$ cat src/rtl/cpu_types_pkg.sv
// Shared CPU types: register index plus hazard-controller shadow entry and FSM state.
package cpu_types_pkg;

  typedef logic [4:0] regbits;

  typedef struct packed {
    logic   valid;
    logic   RegWr;
    logic   MemtoReg;
    logic   memop;
    logic   halt;
    regbits WrDest;
  } hz_entry_t;

  typedef enum logic {RUN, HALTED} hz_state_t;

  // True when a source operand is really read and names the given destination.
  function automatic logic srcMatch(input logic rd, input regbits src, input regbits dest);
    return rd && (src == dest);
  endfunction

endpackage

$ cat src/rtl/hazard_ctrl_if.sv
// Hazard controller bundle: decode/cache status in, latch enables and forwarding shadow out.
interface hazard_ctrl_if #(
  parameter int CNT_W = 32,
  parameter int REG_W = 5
);
  logic             ihit, dhit;
  logic [REG_W-1:0] id_rs, id_rt, id_WrDest;
  logic             id_use_rs, id_use_rt, id_RegWr, id_MemtoReg, id_memop, id_halt;
  logic             ex_branch_taken;
  logic             en_ifid, en_idex, en_exmem, en_memwb;
  logic             flush_ifid, flush_idex;
  logic [REG_W-1:0] mem_WrDest, wb_WrDest;
  logic             mem_RegWr, wb_RegWr, mem_MemtoReg;
  logic             halted;
  logic [CNT_W-1:0] stall_cycles;

  modport hz (
    input  ihit, dhit, id_rs, id_rt, id_use_rs, id_use_rt, id_RegWr, id_MemtoReg, id_memop,
           id_WrDest, id_halt, ex_branch_taken,
    output en_ifid, en_idex, en_exmem, en_memwb, flush_ifid, flush_idex, mem_WrDest,
           wb_WrDest, mem_RegWr, wb_RegWr, mem_MemtoReg, halted, stall_cycles
  );

  modport tb (
    output ihit, dhit, id_rs, id_rt, id_use_rs, id_use_rt, id_RegWr, id_MemtoReg, id_memop,
           id_WrDest, id_halt, ex_branch_taken,
    input  en_ifid, en_idex, en_exmem, en_memwb, flush_ifid, flush_idex, mem_WrDest,
           wb_WrDest, mem_RegWr, wb_RegWr, mem_MemtoReg, halted, stall_cycles
  );
endinterface

$ cat src/rtl/hz_shadow_stage.sv
// One shadow pipeline entry: advances on enable, loads a bubble when flushed.
module hz_shadow_stage
  import cpu_types_pkg::*;
(
  input  logic      CLK,
  input  logic      RST,
  input  logic      en,
  input  logic      flush,
  input  hz_entry_t d,
  output hz_entry_t q
);

  always_ff @(posedge CLK or posedge RST) begin
    if (RST) begin
      q <= '0;
    end else if (en) begin
      q <= flush ? '0 : d;
    end
  end

endmodule

$ cat src/rtl/hazard_ctrl.sv
// Pipeline hazard controller: shadows EX/MEM/WB destinations and drives latch enables/flushes
// for load-use, data wait, fetch miss, taken branch and halt.
module hazard_ctrl
  import cpu_types_pkg::*;
#(
  parameter int CNT_W = 32,
  parameter int REG_W = 5
) (
  input logic      CLK,
  input logic      RST,
  hazard_ctrl_if.hz hz
);

  hz_entry_t        idEnt, exQ, memQ, wbQ;
  hz_state_t        stateQ, stateD;
  logic [REG_W-1:0] exDest;
  logic [CNT_W-1:0] stallCnt;
  logic             lu, mw, stallCyc;
  logic             enIfid, enIdex, enExmem, enMemwb, flIfid, flIdex;

  always_comb begin
    idEnt          = '0;
    idEnt.valid    = 1'b1;
    idEnt.RegWr    = hz.id_RegWr;
    idEnt.MemtoReg = hz.id_MemtoReg;
    idEnt.memop    = hz.id_memop;
    idEnt.halt     = hz.id_halt;
    idEnt.WrDest   = regbits'(hz.id_WrDest);
  end

  assign exDest = REG_W'(exQ.WrDest);
  assign lu = exQ.valid && exQ.MemtoReg && exQ.RegWr && (exDest != '0) &&
              (srcMatch(hz.id_use_rs, regbits'(hz.id_rs), exQ.WrDest) ||
               srcMatch(hz.id_use_rt, regbits'(hz.id_rt), exQ.WrDest));
  assign mw = memQ.valid && memQ.memop && !hz.dhit;

  always_comb begin
    stateD  = stateQ;
    enIfid  = 1'b0;
    enIdex  = 1'b0;
    enExmem = 1'b0;
    enMemwb = 1'b0;
    flIfid  = 1'b0;
    flIdex  = 1'b0;
    if (stateQ == RUN) begin
      if (wbQ.valid && wbQ.halt) stateD = HALTED;
      if (mw) begin
        // everything freezes; a pending branch is re-seen next cycle from the frozen EX
      end else if (hz.ex_branch_taken) begin
        {enIfid, enIdex, enExmem, enMemwb, flIfid, flIdex} = 6'b111111;
      end else if (lu) begin
        {enIfid, enIdex, enExmem, enMemwb, flIfid, flIdex} = 6'b011101;
      end else if (!hz.ihit) begin
        {enIfid, enIdex, enExmem, enMemwb, flIfid, flIdex} = 6'b111110;
      end else begin
        {enIfid, enIdex, enExmem, enMemwb, flIfid, flIdex} = 6'b111100;
      end
    end
    if (RST) begin
      {enIfid, enIdex, enExmem, enMemwb, flIfid, flIdex} = 6'b000000;
    end
  end

  assign stallCyc = (stateQ == RUN) && (!enIdex || flIdex);

  always_ff @(posedge CLK or posedge RST) begin
    if (RST) begin
      stateQ   <= RUN;
      stallCnt <= '0;
    end else begin
      stateQ <= stateD;
      if (stallCyc && (stallCnt != '1)) stallCnt <= stallCnt + CNT_W'(1);
    end
  end

  hz_shadow_stage exStage (
    .CLK  (CLK),
    .RST  (RST),
    .en   (enIdex),
    .flush(flIdex),
    .d    (idEnt),
    .q    (exQ)
  );

  hz_shadow_stage memStage (
    .CLK  (CLK),
    .RST  (RST),
    .en   (enExmem),
    .flush(1'b0),
    .d    (exQ),
    .q    (memQ)
  );

  hz_shadow_stage wbStage (
    .CLK  (CLK),
    .RST  (RST),
    .en   (enMemwb),
    .flush(1'b0),
    .d    (memQ),
    .q    (wbQ)
  );

  logic unusedWbBits;
  assign unusedWbBits = ^{wbQ.MemtoReg, wbQ.memop};

  assign hz.en_ifid      = enIfid;
  assign hz.en_idex      = enIdex;
  assign hz.en_exmem     = enExmem;
  assign hz.en_memwb     = enMemwb;
  assign hz.flush_ifid   = flIfid;
  assign hz.flush_idex   = flIdex;
  assign hz.mem_WrDest   = REG_W'(memQ.WrDest);
  assign hz.wb_WrDest    = REG_W'(wbQ.WrDest);
  assign hz.mem_RegWr    = memQ.valid && memQ.RegWr;
  assign hz.wb_RegWr     = wbQ.valid && wbQ.RegWr;
  assign hz.mem_MemtoReg = memQ.valid && memQ.MemtoReg;
  assign hz.halted       = (stateQ == HALTED);
  assign hz.stall_cycles = stallCnt;

endmodule

$ cat src/flat_wrapper.sv
// flat-port wrapper written by rule: the top's interface ports become plain ports
module hazard_ctrl_flat import cpu_types_pkg::*;
#(
  parameter int CNT_W = 32,
  parameter int REG_W = 5
)
  (CLK, RST, hz_ihit, hz_dhit, hz_id_rs, hz_id_rt, hz_id_use_rs, hz_id_use_rt, hz_id_RegWr, hz_id_MemtoReg, hz_id_memop, hz_id_WrDest, hz_id_halt, hz_ex_branch_taken, hz_en_ifid, hz_en_idex, hz_en_exmem, hz_en_memwb, hz_flush_ifid, hz_flush_idex, hz_mem_WrDest, hz_wb_WrDest, hz_mem_RegWr, hz_wb_RegWr, hz_mem_MemtoReg, hz_halted, hz_stall_cycles);
  hazard_ctrl_if #(.CNT_W(CNT_W), .REG_W(REG_W)) hz_i ();
  input logic CLK;
  input logic RST;
  input wire logic [$bits(hz_i.ihit)-1:0] hz_ihit;
  input wire logic [$bits(hz_i.dhit)-1:0] hz_dhit;
  input wire logic [$bits(hz_i.id_rs)-1:0] hz_id_rs;
  input wire logic [$bits(hz_i.id_rt)-1:0] hz_id_rt;
  input wire logic [$bits(hz_i.id_use_rs)-1:0] hz_id_use_rs;
  input wire logic [$bits(hz_i.id_use_rt)-1:0] hz_id_use_rt;
  input wire logic [$bits(hz_i.id_RegWr)-1:0] hz_id_RegWr;
  input wire logic [$bits(hz_i.id_MemtoReg)-1:0] hz_id_MemtoReg;
  input wire logic [$bits(hz_i.id_memop)-1:0] hz_id_memop;
  input wire logic [$bits(hz_i.id_WrDest)-1:0] hz_id_WrDest;
  input wire logic [$bits(hz_i.id_halt)-1:0] hz_id_halt;
  input wire logic [$bits(hz_i.ex_branch_taken)-1:0] hz_ex_branch_taken;
  output wire logic [$bits(hz_i.en_ifid)-1:0] hz_en_ifid;
  output wire logic [$bits(hz_i.en_idex)-1:0] hz_en_idex;
  output wire logic [$bits(hz_i.en_exmem)-1:0] hz_en_exmem;
  output wire logic [$bits(hz_i.en_memwb)-1:0] hz_en_memwb;
  output wire logic [$bits(hz_i.flush_ifid)-1:0] hz_flush_ifid;
  output wire logic [$bits(hz_i.flush_idex)-1:0] hz_flush_idex;
  output wire logic [$bits(hz_i.mem_WrDest)-1:0] hz_mem_WrDest;
  output wire logic [$bits(hz_i.wb_WrDest)-1:0] hz_wb_WrDest;
  output wire logic [$bits(hz_i.mem_RegWr)-1:0] hz_mem_RegWr;
  output wire logic [$bits(hz_i.wb_RegWr)-1:0] hz_wb_RegWr;
  output wire logic [$bits(hz_i.mem_MemtoReg)-1:0] hz_mem_MemtoReg;
  output wire logic [$bits(hz_i.halted)-1:0] hz_halted;
  output wire logic [$bits(hz_i.stall_cycles)-1:0] hz_stall_cycles;
  assign hz_i.ihit = hz_ihit;
  assign hz_i.dhit = hz_dhit;
  assign hz_i.id_rs = hz_id_rs;
  assign hz_i.id_rt = hz_id_rt;
  assign hz_i.id_use_rs = hz_id_use_rs;
  assign hz_i.id_use_rt = hz_id_use_rt;
  assign hz_i.id_RegWr = hz_id_RegWr;
  assign hz_i.id_MemtoReg = hz_id_MemtoReg;
  assign hz_i.id_memop = hz_id_memop;
  assign hz_i.id_WrDest = hz_id_WrDest;
  assign hz_i.id_halt = hz_id_halt;
  assign hz_i.ex_branch_taken = hz_ex_branch_taken;
  assign hz_en_ifid = hz_i.en_ifid;
  assign hz_en_idex = hz_i.en_idex;
  assign hz_en_exmem = hz_i.en_exmem;
  assign hz_en_memwb = hz_i.en_memwb;
  assign hz_flush_ifid = hz_i.flush_ifid;
  assign hz_flush_idex = hz_i.flush_idex;
  assign hz_mem_WrDest = hz_i.mem_WrDest;
  assign hz_wb_WrDest = hz_i.wb_WrDest;
  assign hz_mem_RegWr = hz_i.mem_RegWr;
  assign hz_wb_RegWr = hz_i.wb_RegWr;
  assign hz_mem_MemtoReg = hz_i.mem_MemtoReg;
  assign hz_halted = hz_i.halted;
  assign hz_stall_cycles = hz_i.stall_cycles;
  hazard_ctrl #(.CNT_W(CNT_W), .REG_W(REG_W)) u_core (.CLK(CLK), .RST(RST), .hz(hz_i));
endmodule
$ cat config.mk
export PLATFORM = asap7
export DESIGN_NAME = hazard_ctrl_flat
export DESIGN_NICKNAME = d
export VERILOG_FILES = /design/src/rtl/cpu_types_pkg.sv /design/src/rtl/hazard_ctrl_if.sv /design/src/rtl/hz_shadow_stage.sv /design/src/rtl/hazard_ctrl.sv /design/src/flat_wrapper.sv
export SDC_FILE = /design/constraint.sdc
export NUM_CORES = 1
export LEC_CHECK = 0
export ABC_AREA = 1
export BUFFER_PORTS_ARGS = -buffer_cell BUFx2_ASAP7_75t_R
export CAP_MARGIN = 20
export CORE_MARGIN = 0.5
export CORE_UTILIZATION = 54
export CORNER = BC
export CTS_CLUSTER_DIAMETER = 10
export DETAILED_ROUTE_END_ITERATION = 16
export MAX_ROUTING_LAYER = M5
export PLACE_DENSITY = 0.86
export SLEW_MARGIN = 20
export SYNTH_ARGS = -nofsm -noshare
export SYNTH_HDL_FRONTEND = slang
export SYNTH_HIERARCHICAL = 1
export SYNTH_MINIMUM_KEEP_SIZE = 0
export SYNTH_SLANG_ARGS = --single-unit
$ cat constraint.sdc
# times in ps, capacitances in fF
create_clock -name CLK -period 300 [get_ports CLK]
set_input_delay 45 -clock CLK [delete_from_list [all_inputs] [get_ports CLK]]
set_output_delay 45 -clock CLK [all_outputs]
set_load 1 [all_outputs]
* Word-level counts from Yosys, hierarchy flattened
Index checks and enable logic that the tools add are counted.
** Cells by class
- Add/sub/neg operators :: 1
- Equal/unequal tests :: 3
- Multiplexer cells :: 22
- Bitwise logic cells :: 1
- Reduce and logical (&&, ||, !) cells :: 19
** Operator list (number)
- $add 32x1->32 const B :: 1
- $ne 32x32->1 const B :: 1
- $mux 1 :: 21
- $logic_and 1x1->1 :: 14
- $eq 5x5->1 :: 2
- $mux 10 :: 1
- $reduce_bool 5->1 :: 1
- $logic_not 1->1 :: 2
- $logic_or 1x1->1 :: 2
- $not 1->1 :: 1
** Word-level totals
- Register bits after elaboration :: 61
- Word-level logic and storage cells :: 64

* Logic depth before layout (Yosys ltp)
Gate-level depths: netlist (run 1).
- Depth after elaboration :: 12
- Mapped depth :: 11

* Cells and area by module
The synthesis (run 1) kept the hierarchy.
** Modules (own cells, without submodules)
- hazard_ctrl :: instances 1, cells each 295, area an instance 40.941 um^2
- hz_shadow_stage :: instances 3, cells each 55, area an instance 7.086 um^2

* Worst setup path before layout (run 1)
OpenSTA, ideal clock, no wires.
- Path type :: reg-to-reg
- Start point :: register u_core.stateQ, in the netlist u_core/hz.halted
- End point :: register u_core.stallCnt[10], in the netlist u_core/hz.stall_cycles[10]
- Setup time :: 15.0 ps
- Arrival time :: 207.5 ps
- Setup slack :: 77.5 ps
- Cell stages (with the launch flop) :: 9
- Path buffers :: 2
- Period minus slack after synthesis :: 222.5 ps
- Cell sequence :: DFFASRHQNx1 INVx2 NOR2x1 OA21x2 BUFx2 NAND3x1 NAND2x2 BUFx12f OAI21x1
** Between the ends
- Cells in the longest elaborated chain, start to end :: 6
** RTL lines
- from (decl) :: line hazard_ctrl.sv:15 : hz_state_t stateQ, stateD;
- from (signal assigned) :: line hazard_ctrl.sv:71 : stateQ <= stateD;
- $mux 1 (2 in a row)
- named net hz_en_exmem :: line flat_wrapper.sv:25 : output wire logic [$bits(hz_i.en_exmem)-1:0] hz_en_exmem;
- $logic_not 1->1 :: line hazard_ctrl.sv:64 : assign stallCyc = (stateQ == RUN) && (!enIdex || flIdex);
- $logic_or 1x1->1 :: line hazard_ctrl.sv:64
- $logic_and 1x1->1 :: line hazard_ctrl.sv:64
- $logic_and 1x1->1 :: line hazard_ctrl.sv:72 : if (stallCyc && (stallCnt != '1)) stallCnt <= stallCnt + CNT_W'(1);
- to (signal assigned) :: line hazard_ctrl.sv:72
- to (decl) :: line hazard_ctrl.sv:17 : logic [CNT_W-1:0] stallCnt;
The timed path passes the listed nets, and every way through them passes these cells.
A chain may end at the register's enable or synchronous reset.

* Final worst setup path (run 1)
- Start point :: register u_core/exStage/q[1] (netlist name)
- End point :: output port hz_flush_ifid
** Between the ends
- Cells in the longest elaborated chain, start to end :: 9
** RTL lines
- from (decl) :: line hz_shadow_stage.sv:10 : output hz_entry_t q
- from (signal assigned) :: line hz_shadow_stage.sv:17 : q <= flush ? '0 : d;
- $eq 5x5->1 :: line cpu_types_pkg.sv:19 : return rd && (src == dest);
- $logic_and 1x1->1 :: line cpu_types_pkg.sv:19
- $logic_or 1x1->1 :: line hazard_ctrl.sv:33 : (srcMatch(hz.id_use_rs, regbits'(hz.id_rs), exQ.WrDest) ||
- $logic_and 1x1->1 (*) :: line hazard_ctrl.sv:32 : assign lu = exQ.valid && exQ.MemtoReg && exQ.RegWr && (exDest != '0) &&
- $mux 1 (*) :: line hazard_ctrl.sv:51 : end else if (lu) begin
- $mux 1 (*) :: line hazard_ctrl.sv:49 : end else if (hz.ex_branch_taken) begin
- $mux 1 (*) :: line hazard_ctrl.sv:47 : if (mw) begin
- $mux 1 (*) :: line hazard_ctrl.sv:45 : if (stateQ == RUN) begin
- $mux 1 (*) :: line hazard_ctrl.sv:59 : if (RST) begin
- to (decl) :: line flat_wrapper.sv:27 : output wire logic [$bits(hz_i.flush_ifid)-1:0] hz_flush_ifid;
Every way passes the cells marked *; elsewhere a longest branch is shown, timed or not.

==> out/summary.txt, run 1 <==
Critical Path RT - 255 ps
Remaining DRCs - 0
total area of sequential cells - 23.12 um2
Final period util - 0.9597
global-route wire length before repair - 1770 um
Rows - 39
register-to-register setup slack - 38 ps
end of the worst hold path - u_core/exStage/q[6]
synth warn - 36
Buf/Inv on CP - 2
ANT nets after route - 0
fin. max-slew vios - 0
Max-Cap Viols - 0
hold_buf cts - 0
most frequent cells in the layout - 94 x OAI21x1, 87 x BUFx2, 83 x INVx1
postcts setup bufs - 0
Setup crit start - u_core/exStage/q[1]
Fill cells - 580
number of clock sinks - 61
Core Util, Final - 0.6419
Reg clk slew, reported paths - 22 ps
die width - 11.62 um
area of the multi-input gates - 30.11 um2
layout cell share with drive strength beyond 1 - 0.3170
PD cells - 15740 nW/um2
WL M2 - 369 um
Avg Cell Area, Syn - 0.1352 um2
R2R depth - 8
All-Layer GR Usage - 0.1313
R2R Path Start - u_core/hz.stall_cycles[0]
DP HPWL - 815.5 um
worst skew pair latency - 45 ps
synthesis-to-finish area growth - 16.96%
WP data arrival - 243 ps
Placer Congestion - 0.5929
NumNets Final - 616
Cells after Synth - 450
M3 wire length - 563 um
worst vdd ir - 6.394 mV
area of the core - 110.9 um2
CP Class - flip-flop to primary output
status - finished clean
Top Layer Used - M5
Antenna Cells - 0
worst-path cell chain - INVx1 > XOR2x2 > NOR2x1 > NAND2x1 > NOR2x1 > OAI21x1 > OA21x2 > OA21x2 > BUFx2
CTS tree - done
DR vias/cell - 5.817
CTS root buffer - BUFx2
CTS resizes - 0
reg2reg end - u_core/hz.stall_cycles[15]
Final Routed Wirelength - 1038 um
Routed wire per std cell - 1.547 um
Syn Std Cell Area - 60.86 um2
CTS Buf Count - 9
CP Max Fanout - 5
Vias - 3903
achievable frequency - 3473 MHz
commonest non-fill, non-tap cell in the layout - OAI21x1
final setup fails - 0
Ports - 78
crit end category - primary output
Port Buffers - 77
H-tree lvl count - 3
largest net degree at the start of global routing - 34
die area - 134.9 um2
critical path's slowest cell - DFFASRHQNx1
min-delay src - hz_id_memop
grt ovf - 0
HP Class - primary input to flip-flop
DR pass1 iterations - 4
largest stage delay on the critical path - 41 ps
length of routed M4 wiring - 68 um
Rel. slew slack - 0.5535
initial DRC count - 41
maximum clock insertion buffer count - 2
RSZ-0062 raised after global routing - false
CP delay by family, top - compound AO/OA/AOI/OAI gates
crit path launch type - flip-flop
Die Y - 11.62 um
Leakage - 36.37 nW
Clock Skew - 3.855 ps
Hold Vio Cnt, Final - 0
fin crit period - 287.9 ps
Hold Path Depth - 3
Initial Util - 0.5488
setup_tns - 0 ps
Worst Max-Slew Pin Slew - 142.9 ps
vias in the first global route - 3995
==> how the worst max path moves through the flow <==
stage | slack [ps] | cells after the start | end
floorplan | 77 | 8 | u_core/hz.stall_cycles[10]
global placement | 48 | 9 | u_core/hz.stall_cycles[13]
detailed placement | 44 | 9 | u_core/hz.stall_cycles[15]
CTS | 11 | 9 | hz_flush_ifid
global route | 1 | 9 | hz_flush_ifid
finish | 12 | 9 | hz_flush_ifid
==> metrics by stage <==
stage | cell area, um2 | hold WS (ps) | instances | power (mW) | setup slack [ps]
after floorplan | 63.44 | 40.59 | 509 | 0.8870 | 77.47
after global placement | 69.85 | 41.69 | 657 | 0.9217 | 48.06
after detailed placement | 69.85 | 42.73 | 657 | 0.9323 | 44.36
after CTS | 71.18 | 6.801 | 671 | 1.123 | 10.77
after global routing | 71.18 | 4.861 | 671 | 1.159 | 1.087
final | 71.18 | 8.144 | 671 | 1.121 | 12.09
==> sequential cells by signal, summed over array words and instances, names as in the netlist <==
name and cells:
u_core/exStage/q 10, u_core/hz.stall_cycles 32, u_core/memStage/q 10, u_core/hz.halted 1, u_core/wbStage/q 8
==> power by group <==
group | internal [mW] | switching (mW) | total, mW
clock | 0.0903 | 0.106 | 0.196
sequential | 0.314 | 0.0416 | 0.355
combinational | 0.200 | 0.369 | 0.569
total | 0.604 | 0.517 | 1.12
==> cell type report <==
type	instances	area share
Clock buffer	13	0.01762
Clock inverter	1	0.001024
Inverter	111	0.07640
Multi-Input combinational cell	261	0.4230
Sequential cell	61	0.3249
Tap cell	78	0.03195
Tie cell	64	0.03933
Timing Repair Buffer	82	0.08583
==> worst min-delay path: stages <==
cell and delay, ps:
BUFx2 10, INVx1 6, OAI21x1 6
==> routing by layer <==
layer,GRT usage,up-vias
M1,-,1566
M7,-,-
M5,0.03485,0
M6,-,0
M3,0.2158,173
M4,0.02872,52
M2,0.2136,2112
(Power assumes the default switching activity.)
==> run 2: changes to the inputs <==
--- a/config.mk
+++ b/config.mk
@@ -7,8 +7,8 @@
 export LEC_CHECK = 0
 export ABC_AREA = 1
 export BUFFER_PORTS_ARGS = -buffer_cell BUFx2_ASAP7_75t_R
-export CAP_MARGIN = 20
-export CORE_MARGIN = 0.5
+export CAP_MARGIN = 0
+export CORE_MARGIN = 1
 export CORE_UTILIZATION = 54
 export CORNER = BC
 export CTS_CLUSTER_DIAMETER = 10
==> out/summary.txt, run 2 (synthesis gave the netlist of run 1 again) <==
status - finished clean
register-to-register setup slack - 35 ps
largest net degree at the start of global routing - 34
Clock Skew - 4.275 ps
area of the core - 111.5 um2
global-route wire length before repair - 1818 um
worst-path cell chain - INVx1 > XOR2x2 > NOR2x1 > NAND2x1 > NOR2x1 > OAI21x1 > OA21x2 > OA21x2 > BUFx2
Initial Util - 0.5460
Rows - 39
Buf/Inv on CP - 2
CTS tree - done
Routed wire per std cell - 1.571 um
commonest non-fill, non-tap cell in the layout - OAI21x1
Final period util - 0.9504
hold_buf cts - 0
CTS Buf Count - 9
Final Routed Wirelength - 1056 um
R2R Path Start - u_core/hz.stall_cycles[0]
largest stage delay on the critical path - 42 ps
final setup fails - 0
Rel. slew slack - 0.5403
Vias - 3945
PD cells - 15820 nW/um2
CTS root buffer - BUFx2
CP delay by family, top - compound AO/OA/AOI/OAI gates
DR pass1 iterations - 3
CTS resizes - 0
end of the worst hold path - u_core/exStage/q[6]
most frequent cells in the layout - 94 x OAI21x1, 88 x BUFx2, 83 x INVx1
H-tree lvl count - 3
DR vias/cell - 5.871
setup_tns - 0 ps
reg2reg end - u_core/hz.stall_cycles[8]
die area - 159.1 um2
DP HPWL - 846.7 um
WP data arrival - 240 ps
Ports - 78
die width - 12.62 um
Worst Max-Slew Pin Slew - 147.1 ps
max reg flops - 32
min-delay src - hz_id_memop
CP Max Fanout - 5
ANT nets after route - 0
layout cell share with drive strength beyond 1 - 0.3182
RSZ-0062 raised after global routing - false
postcts setup bufs - 0
NumNets Final - 615
grt ovf - 0
achievable frequency - 3507 MHz
worst vdd ir - 6.285 mV
synthesis-to-finish area growth - 16.99%
Port Buffers - 77
Placer Congestion - 0.6130
Critical Path RT - 255 ps
Leakage - 36.36 nW
critical path's slowest cell - DFFASRHQNx1
Die Y - 12.62 um
Hold Vio Cnt, Final - 0
number of clock sinks - 61
crit path launch type - flip-flop
Antenna Cells - 0
CP Class - flip-flop to primary output
fin. max-slew vios - 0
crit end category - primary output
R2R depth - 8
worst skew pair latency - 46 ps
Tot Pwr - 1.126 mW
HP Class - primary input to flip-flop
Reg clk slew, reported paths - 24 ps
initial DRC count - 69
vias in the first global route - 3945
All-Layer GR Usage - 0.1132
maximum clock insertion buffer count - 2
Max-Cap Viols - 0
Remaining DRCs - 0
Hold Path Depth - 3
Fill cells - 544
fin crit period - 285.1 ps
==> run 2: cell count changes in the layout (fill, tap and decap cells not counted) <==
cell,change
BUFx3,-1
INVx3,+2
BUFx12,+1
BUFx8,-2
BUFx2,+1
==> run 2: cell type report <==
| class | count | area, um2 | share of cell area |
|---|---|---|---|
| multi-input combinational | 261 | 30.11 | 0.4229 |
| sequential | 61 | 23.12 | 0.3248 |
| timing repair buffer | 81 | 6.022 | 0.08458 |
| inverter | 111 | 5.438 | 0.07639 |
| tie | 64 | 2.799 | 0.03932 |
| tap | 78 | 2.274 | 0.03195 |
| clock buffer | 13 | 1.210 | 0.01700 |
| clock inverter | 3 | 0.2187 | 0.003072 |
==> run 2: worst reg2reg max path, delay by kind of cell, from the launching register on <==
family           cells  stage delay, ps
AO/OA/AOI/OAI        2              52
flip-flops           1              59
AND/OR/NAND/NOR      6             139
==> run 2: how the worst max path moves through the flow <==
stage / from / endpoint / slack, ps / cells after the start
6_report: u_core/exStage/q[2] / hz_flush_ifid / 15 / 9
5_1_grt: u_core/exStage/q[2] / hz_flush_ifid / 3 / 9
4_1_cts: u_core/exStage/q[2] / hz_flush_ifid / 12 / 9
3_5_place_dp: u_core/hz.stall_cycles[0] / u_core/hz.stall_cycles[3] / 42 / 8
3_3_place_gp: u_core/hz.stall_cycles[0] / u_core/hz.stall_cycles[9] / 49 / 8
2_1_floorplan: u_core/hz.halted / u_core/hz.stall_cycles[10] / 77 / 8
==> run 2: metal layers <==
metal / vias up / wire [um] / track usage
M1: 1566 / - / -
M2: 2111 / 380 / 0.1833
M4: 55 / 85 / 0.03133
M7: - / 0 / -
M3: 213 / 553 / 0.1825
M5: 0 / 36 / 0.02727
M6: 0 / 0 / -
==> run 2: report_power, final <==
part / switching (mW) / internal, mW / total (mW)
Clock: 0.115 / 0.0906 / 0.206
Sequential: 0.0412 / 0.313 / 0.355
Combinational: 0.369 / 0.197 / 0.566
Total: 0.525 / 0.601 / 1.13
==> run 2: stage by stage <==
step | instance area, um2 | utilization | instances | setup WS [ps] | hold WS [ps]
2_1_floorplan | 63.44 | - | 509 | 77.47 | 40.59
3_3_place_gp | 69.77 | 0.6260 | 656 | 49.28 | 41.81
3_5_place_dp | 69.77 | 0.6260 | 656 | 42.07 | 42.36
4_1_cts | 71.19 | 0.6388 | 672 | 11.64 | 5.758
5_1_grt | 71.19 | 0.6388 | 672 | 3.018 | 2.827
6_report | 71.19 | 0.6388 | 672 | 14.89 | 6.514
==> run 3: changes to the inputs <==
--- a/config.mk
+++ b/config.mk
@@ -13,8 +13,10 @@
 export CORNER = BC
 export CTS_CLUSTER_DIAMETER = 10
 export DETAILED_ROUTE_END_ITERATION = 16
+export GPL_TIMING_DRIVEN = 0
 export MAX_ROUTING_LAYER = M5
 export PLACE_DENSITY = 0.86
+export REMOVE_ABC_BUFFERS = 1
 export SLEW_MARGIN = 20
 export SYNTH_ARGS = -nofsm -noshare
 export SYNTH_HDL_FRONTEND = slang
==> constraint.sdc (replaced) <==
# times in ps, capacitances in fF
create_clock -name CLK -period 300 [get_ports CLK]
set_input_delay 45 -clock CLK [delete_from_list [all_inputs] [get_ports CLK]]
set_output_delay 45 -clock CLK [all_outputs]
set_load 2 [all_outputs]
==> out/summary.txt, run 3 (synthesis gave the netlist of run 1 again) <==
final setup fails - 0
Routed wire per std cell - 1.583 um
total area of sequential cells - 23.12 um2
Critical Path RT - 255 ps
Port Buffers - 77
Placer Congestion - 0.6043
area of the core - 111.5 um2
number of clock sinks - 61
register-to-register setup slack - 21 ps
R2R depth - 7
length of routed M4 wiring - 80 um
CTS tree - done
pre-CTS WS - 3.599 ps
Buf/Inv on CP - 2
Antenna Cells - 0
crit end category - primary output
die width - 12.62 um
H-tree lvl count - 3
Final period util - 0.9531
crit path launch type - flip-flop
CP Max Fanout - 5
fin cells - 669
area of the multi-input gates - 30.36 um2
Initial Util - 0.5460
commonest non-fill, non-tap cell in the layout - OAI21x1
DR pass1 iterations - 4
status - finished clean
Final Routed Wirelength - 1059 um
layout cell share with drive strength beyond 1 - 0.3164
min-delay src - hz_id_MemtoReg
M3 wire length - 552 um
Die Y - 12.62 um
worst-path cell chain - INVx1 > XOR2x2 > NOR2x1 > NAND2x1 > NOR2x1 > OAI21x1 > OA21x2 > OA21x2 > BUFx2
DR vias/cell - 5.984
PD cells - 16560 nW/um2
global-route wire length before repair - 1793 um
HP Class - primary input to flip-flop
critical path's slowest cell - DFFASRHQNx1
hold_buf cts - 0
end of the worst hold path - u_core/exStage/q[7]
Leakage - 36.54 nW
max reg flops - 32
fin crit period - 285.9 ps
Hold Path Depth - 3
fin. max-slew vios - 0
largest net degree at the start of global routing - 34
synthesis-to-finish area growth - 17.32%
ANT nets after route - 0
placed insts - 652
Clock Skew - 4.087 ps
All-Layer GR Usage - 0.1121
initial DRC count - 48
reg2reg end - u_core/hz.stall_cycles[27]
Vias - 4003
Remaining DRCs - 0
Reg clk slew, reported paths - 24 ps
WP data arrival - 241 ps
CP Class - flip-flop to primary output
CP delay by family, top - compound AO/OA/AOI/OAI gates
CTS Buf Count - 9
Worst Max-Slew Pin Slew - 219.0 ps
die area - 159.1 um2
Rows - 39
Fill cells - 574
most frequent cells in the layout - 95 x OAI21x1, 88 x BUFx2, 82 x INVx1
final worst setup slack - 14.07 ps
Rel. slew slack - 0.3155
CTS root buffer - BUFx2
Core Util, Final - 0.6406
RSZ-0062 raised after global routing - false
WL M2 - 395 um
Hold Vio Cnt, Final - 0
R2R Path Start - u_core/hz.halted
achievable frequency - 3497 MHz
Ports - 78
worst skew pair latency - 46 ps
worst vdd ir - 6.782 mV
DP HPWL - 809.4 um
vias in the first global route - 3937
grt ovf - 0
NumNets Final - 612
largest stage delay on the critical path - 42 ps
maximum clock insertion buffer count - 2
Max-Cap Viols - 0
==> run 3: cell count changes in the layout (fill, tap and decap cells not counted) <==
cell,delta
INVx1,-1
INVx3,-3
NOR3x1,-1
BUFx12,+2
BUFx6f,-1
OAI21x1,+1
INVx5,+1
INVx2,+1
NOR3x2,+1
BUFx3,-3
==> run 3: cell type report <==
type / instances / area share
Tap cell: 78 / 0.03186
Inverter: 111 / 0.07637
Clock buffer: 15 / 0.02348
Sequential cell: 61 / 0.3239
Clock inverter: 1 / 0.001429
Multi-Input combinational cell: 262 / 0.4252
Tie cell: 64 / 0.03921
Timing Repair Buffer: 77 / 0.07862
==> run 3: worst register-to-register path: stages, from the launching register on <==
cell         delay [ps]
DFFASRHQNx1          61
INVx2                19
NOR2x1               10
OA21x2               37
INVx1                26
NOR3x2               60
OAI21x1              47
OAI21x1              12
==> run 3: worst max-delay path by stage <==
stage,start,to,slack (ps),depth (start not counted)
after floorplan,u_core/hz.halted,u_core/hz.stall_cycles[0],11,7
after global placement,u_core/hz.halted,u_core/hz.stall_cycles[8],-10,7
after detailed placement,u_core/hz.stall_cycles[0],u_core/hz.stall_cycles[22],4,9
after CTS,u_core/exStage/q[1],hz_flush_ifid,10,9
after global routing,u_core/exStage/q[3],hz_flush_ifid,2,9
final,u_core/exStage/q[2],hz_flush_ifid,14,9
==> run 3: timing repair <==
| action | 4_1_cts | 5_1_grt |
|---|---|---|
| setup buffers | 0 | 0 |
| gates cloned | 1 | 0 |
| endpoints found under the setup margin | 5 | 1 |
| resized for setup | 0 | 1 |
| pin swaps | 1 | 0 |
==> run 3: power breakdown <==
part	internal (mW)	total (mW)	switching (mW)
clock network	0.133	0.247	0.114
registers	0.313	0.356	0.0427
logic	0.194	0.579	0.385
total	0.640	1.18	0.542
==> run 3: metal layers <==
layer / share of wire / GRT usage
M3: 0.52 / 0.1832
M6: 0 / -
M2: 0.37 / 0.1780
M5: 0.028 / 0.02497
M7: 0 / -
M4: 0.076 / 0.03355
==> run 3: metrics by stage <==
| stage | total power [mW] | hold WS (ps) | setup TNS (ps) | cell area [um2] |
|---|---|---|---|---|
| 6_report | 1.182 | 7.341 | 0 | 71.40 |
| 5_1_grt | 1.224 | 3.111 | 0 | 71.40 |
| 4_1_cts | 1.185 | 6.093 | 0 | 71.38 |
| 3_5_place_dp | 0.9403 | 42.97 | 0 | 69.49 |
| 3_3_place_gp | 0.9303 | 41.61 | -236.7 | 69.36 |
| 2_1_floorplan | 0.8357 | 40.59 | 0 | 61.47 |
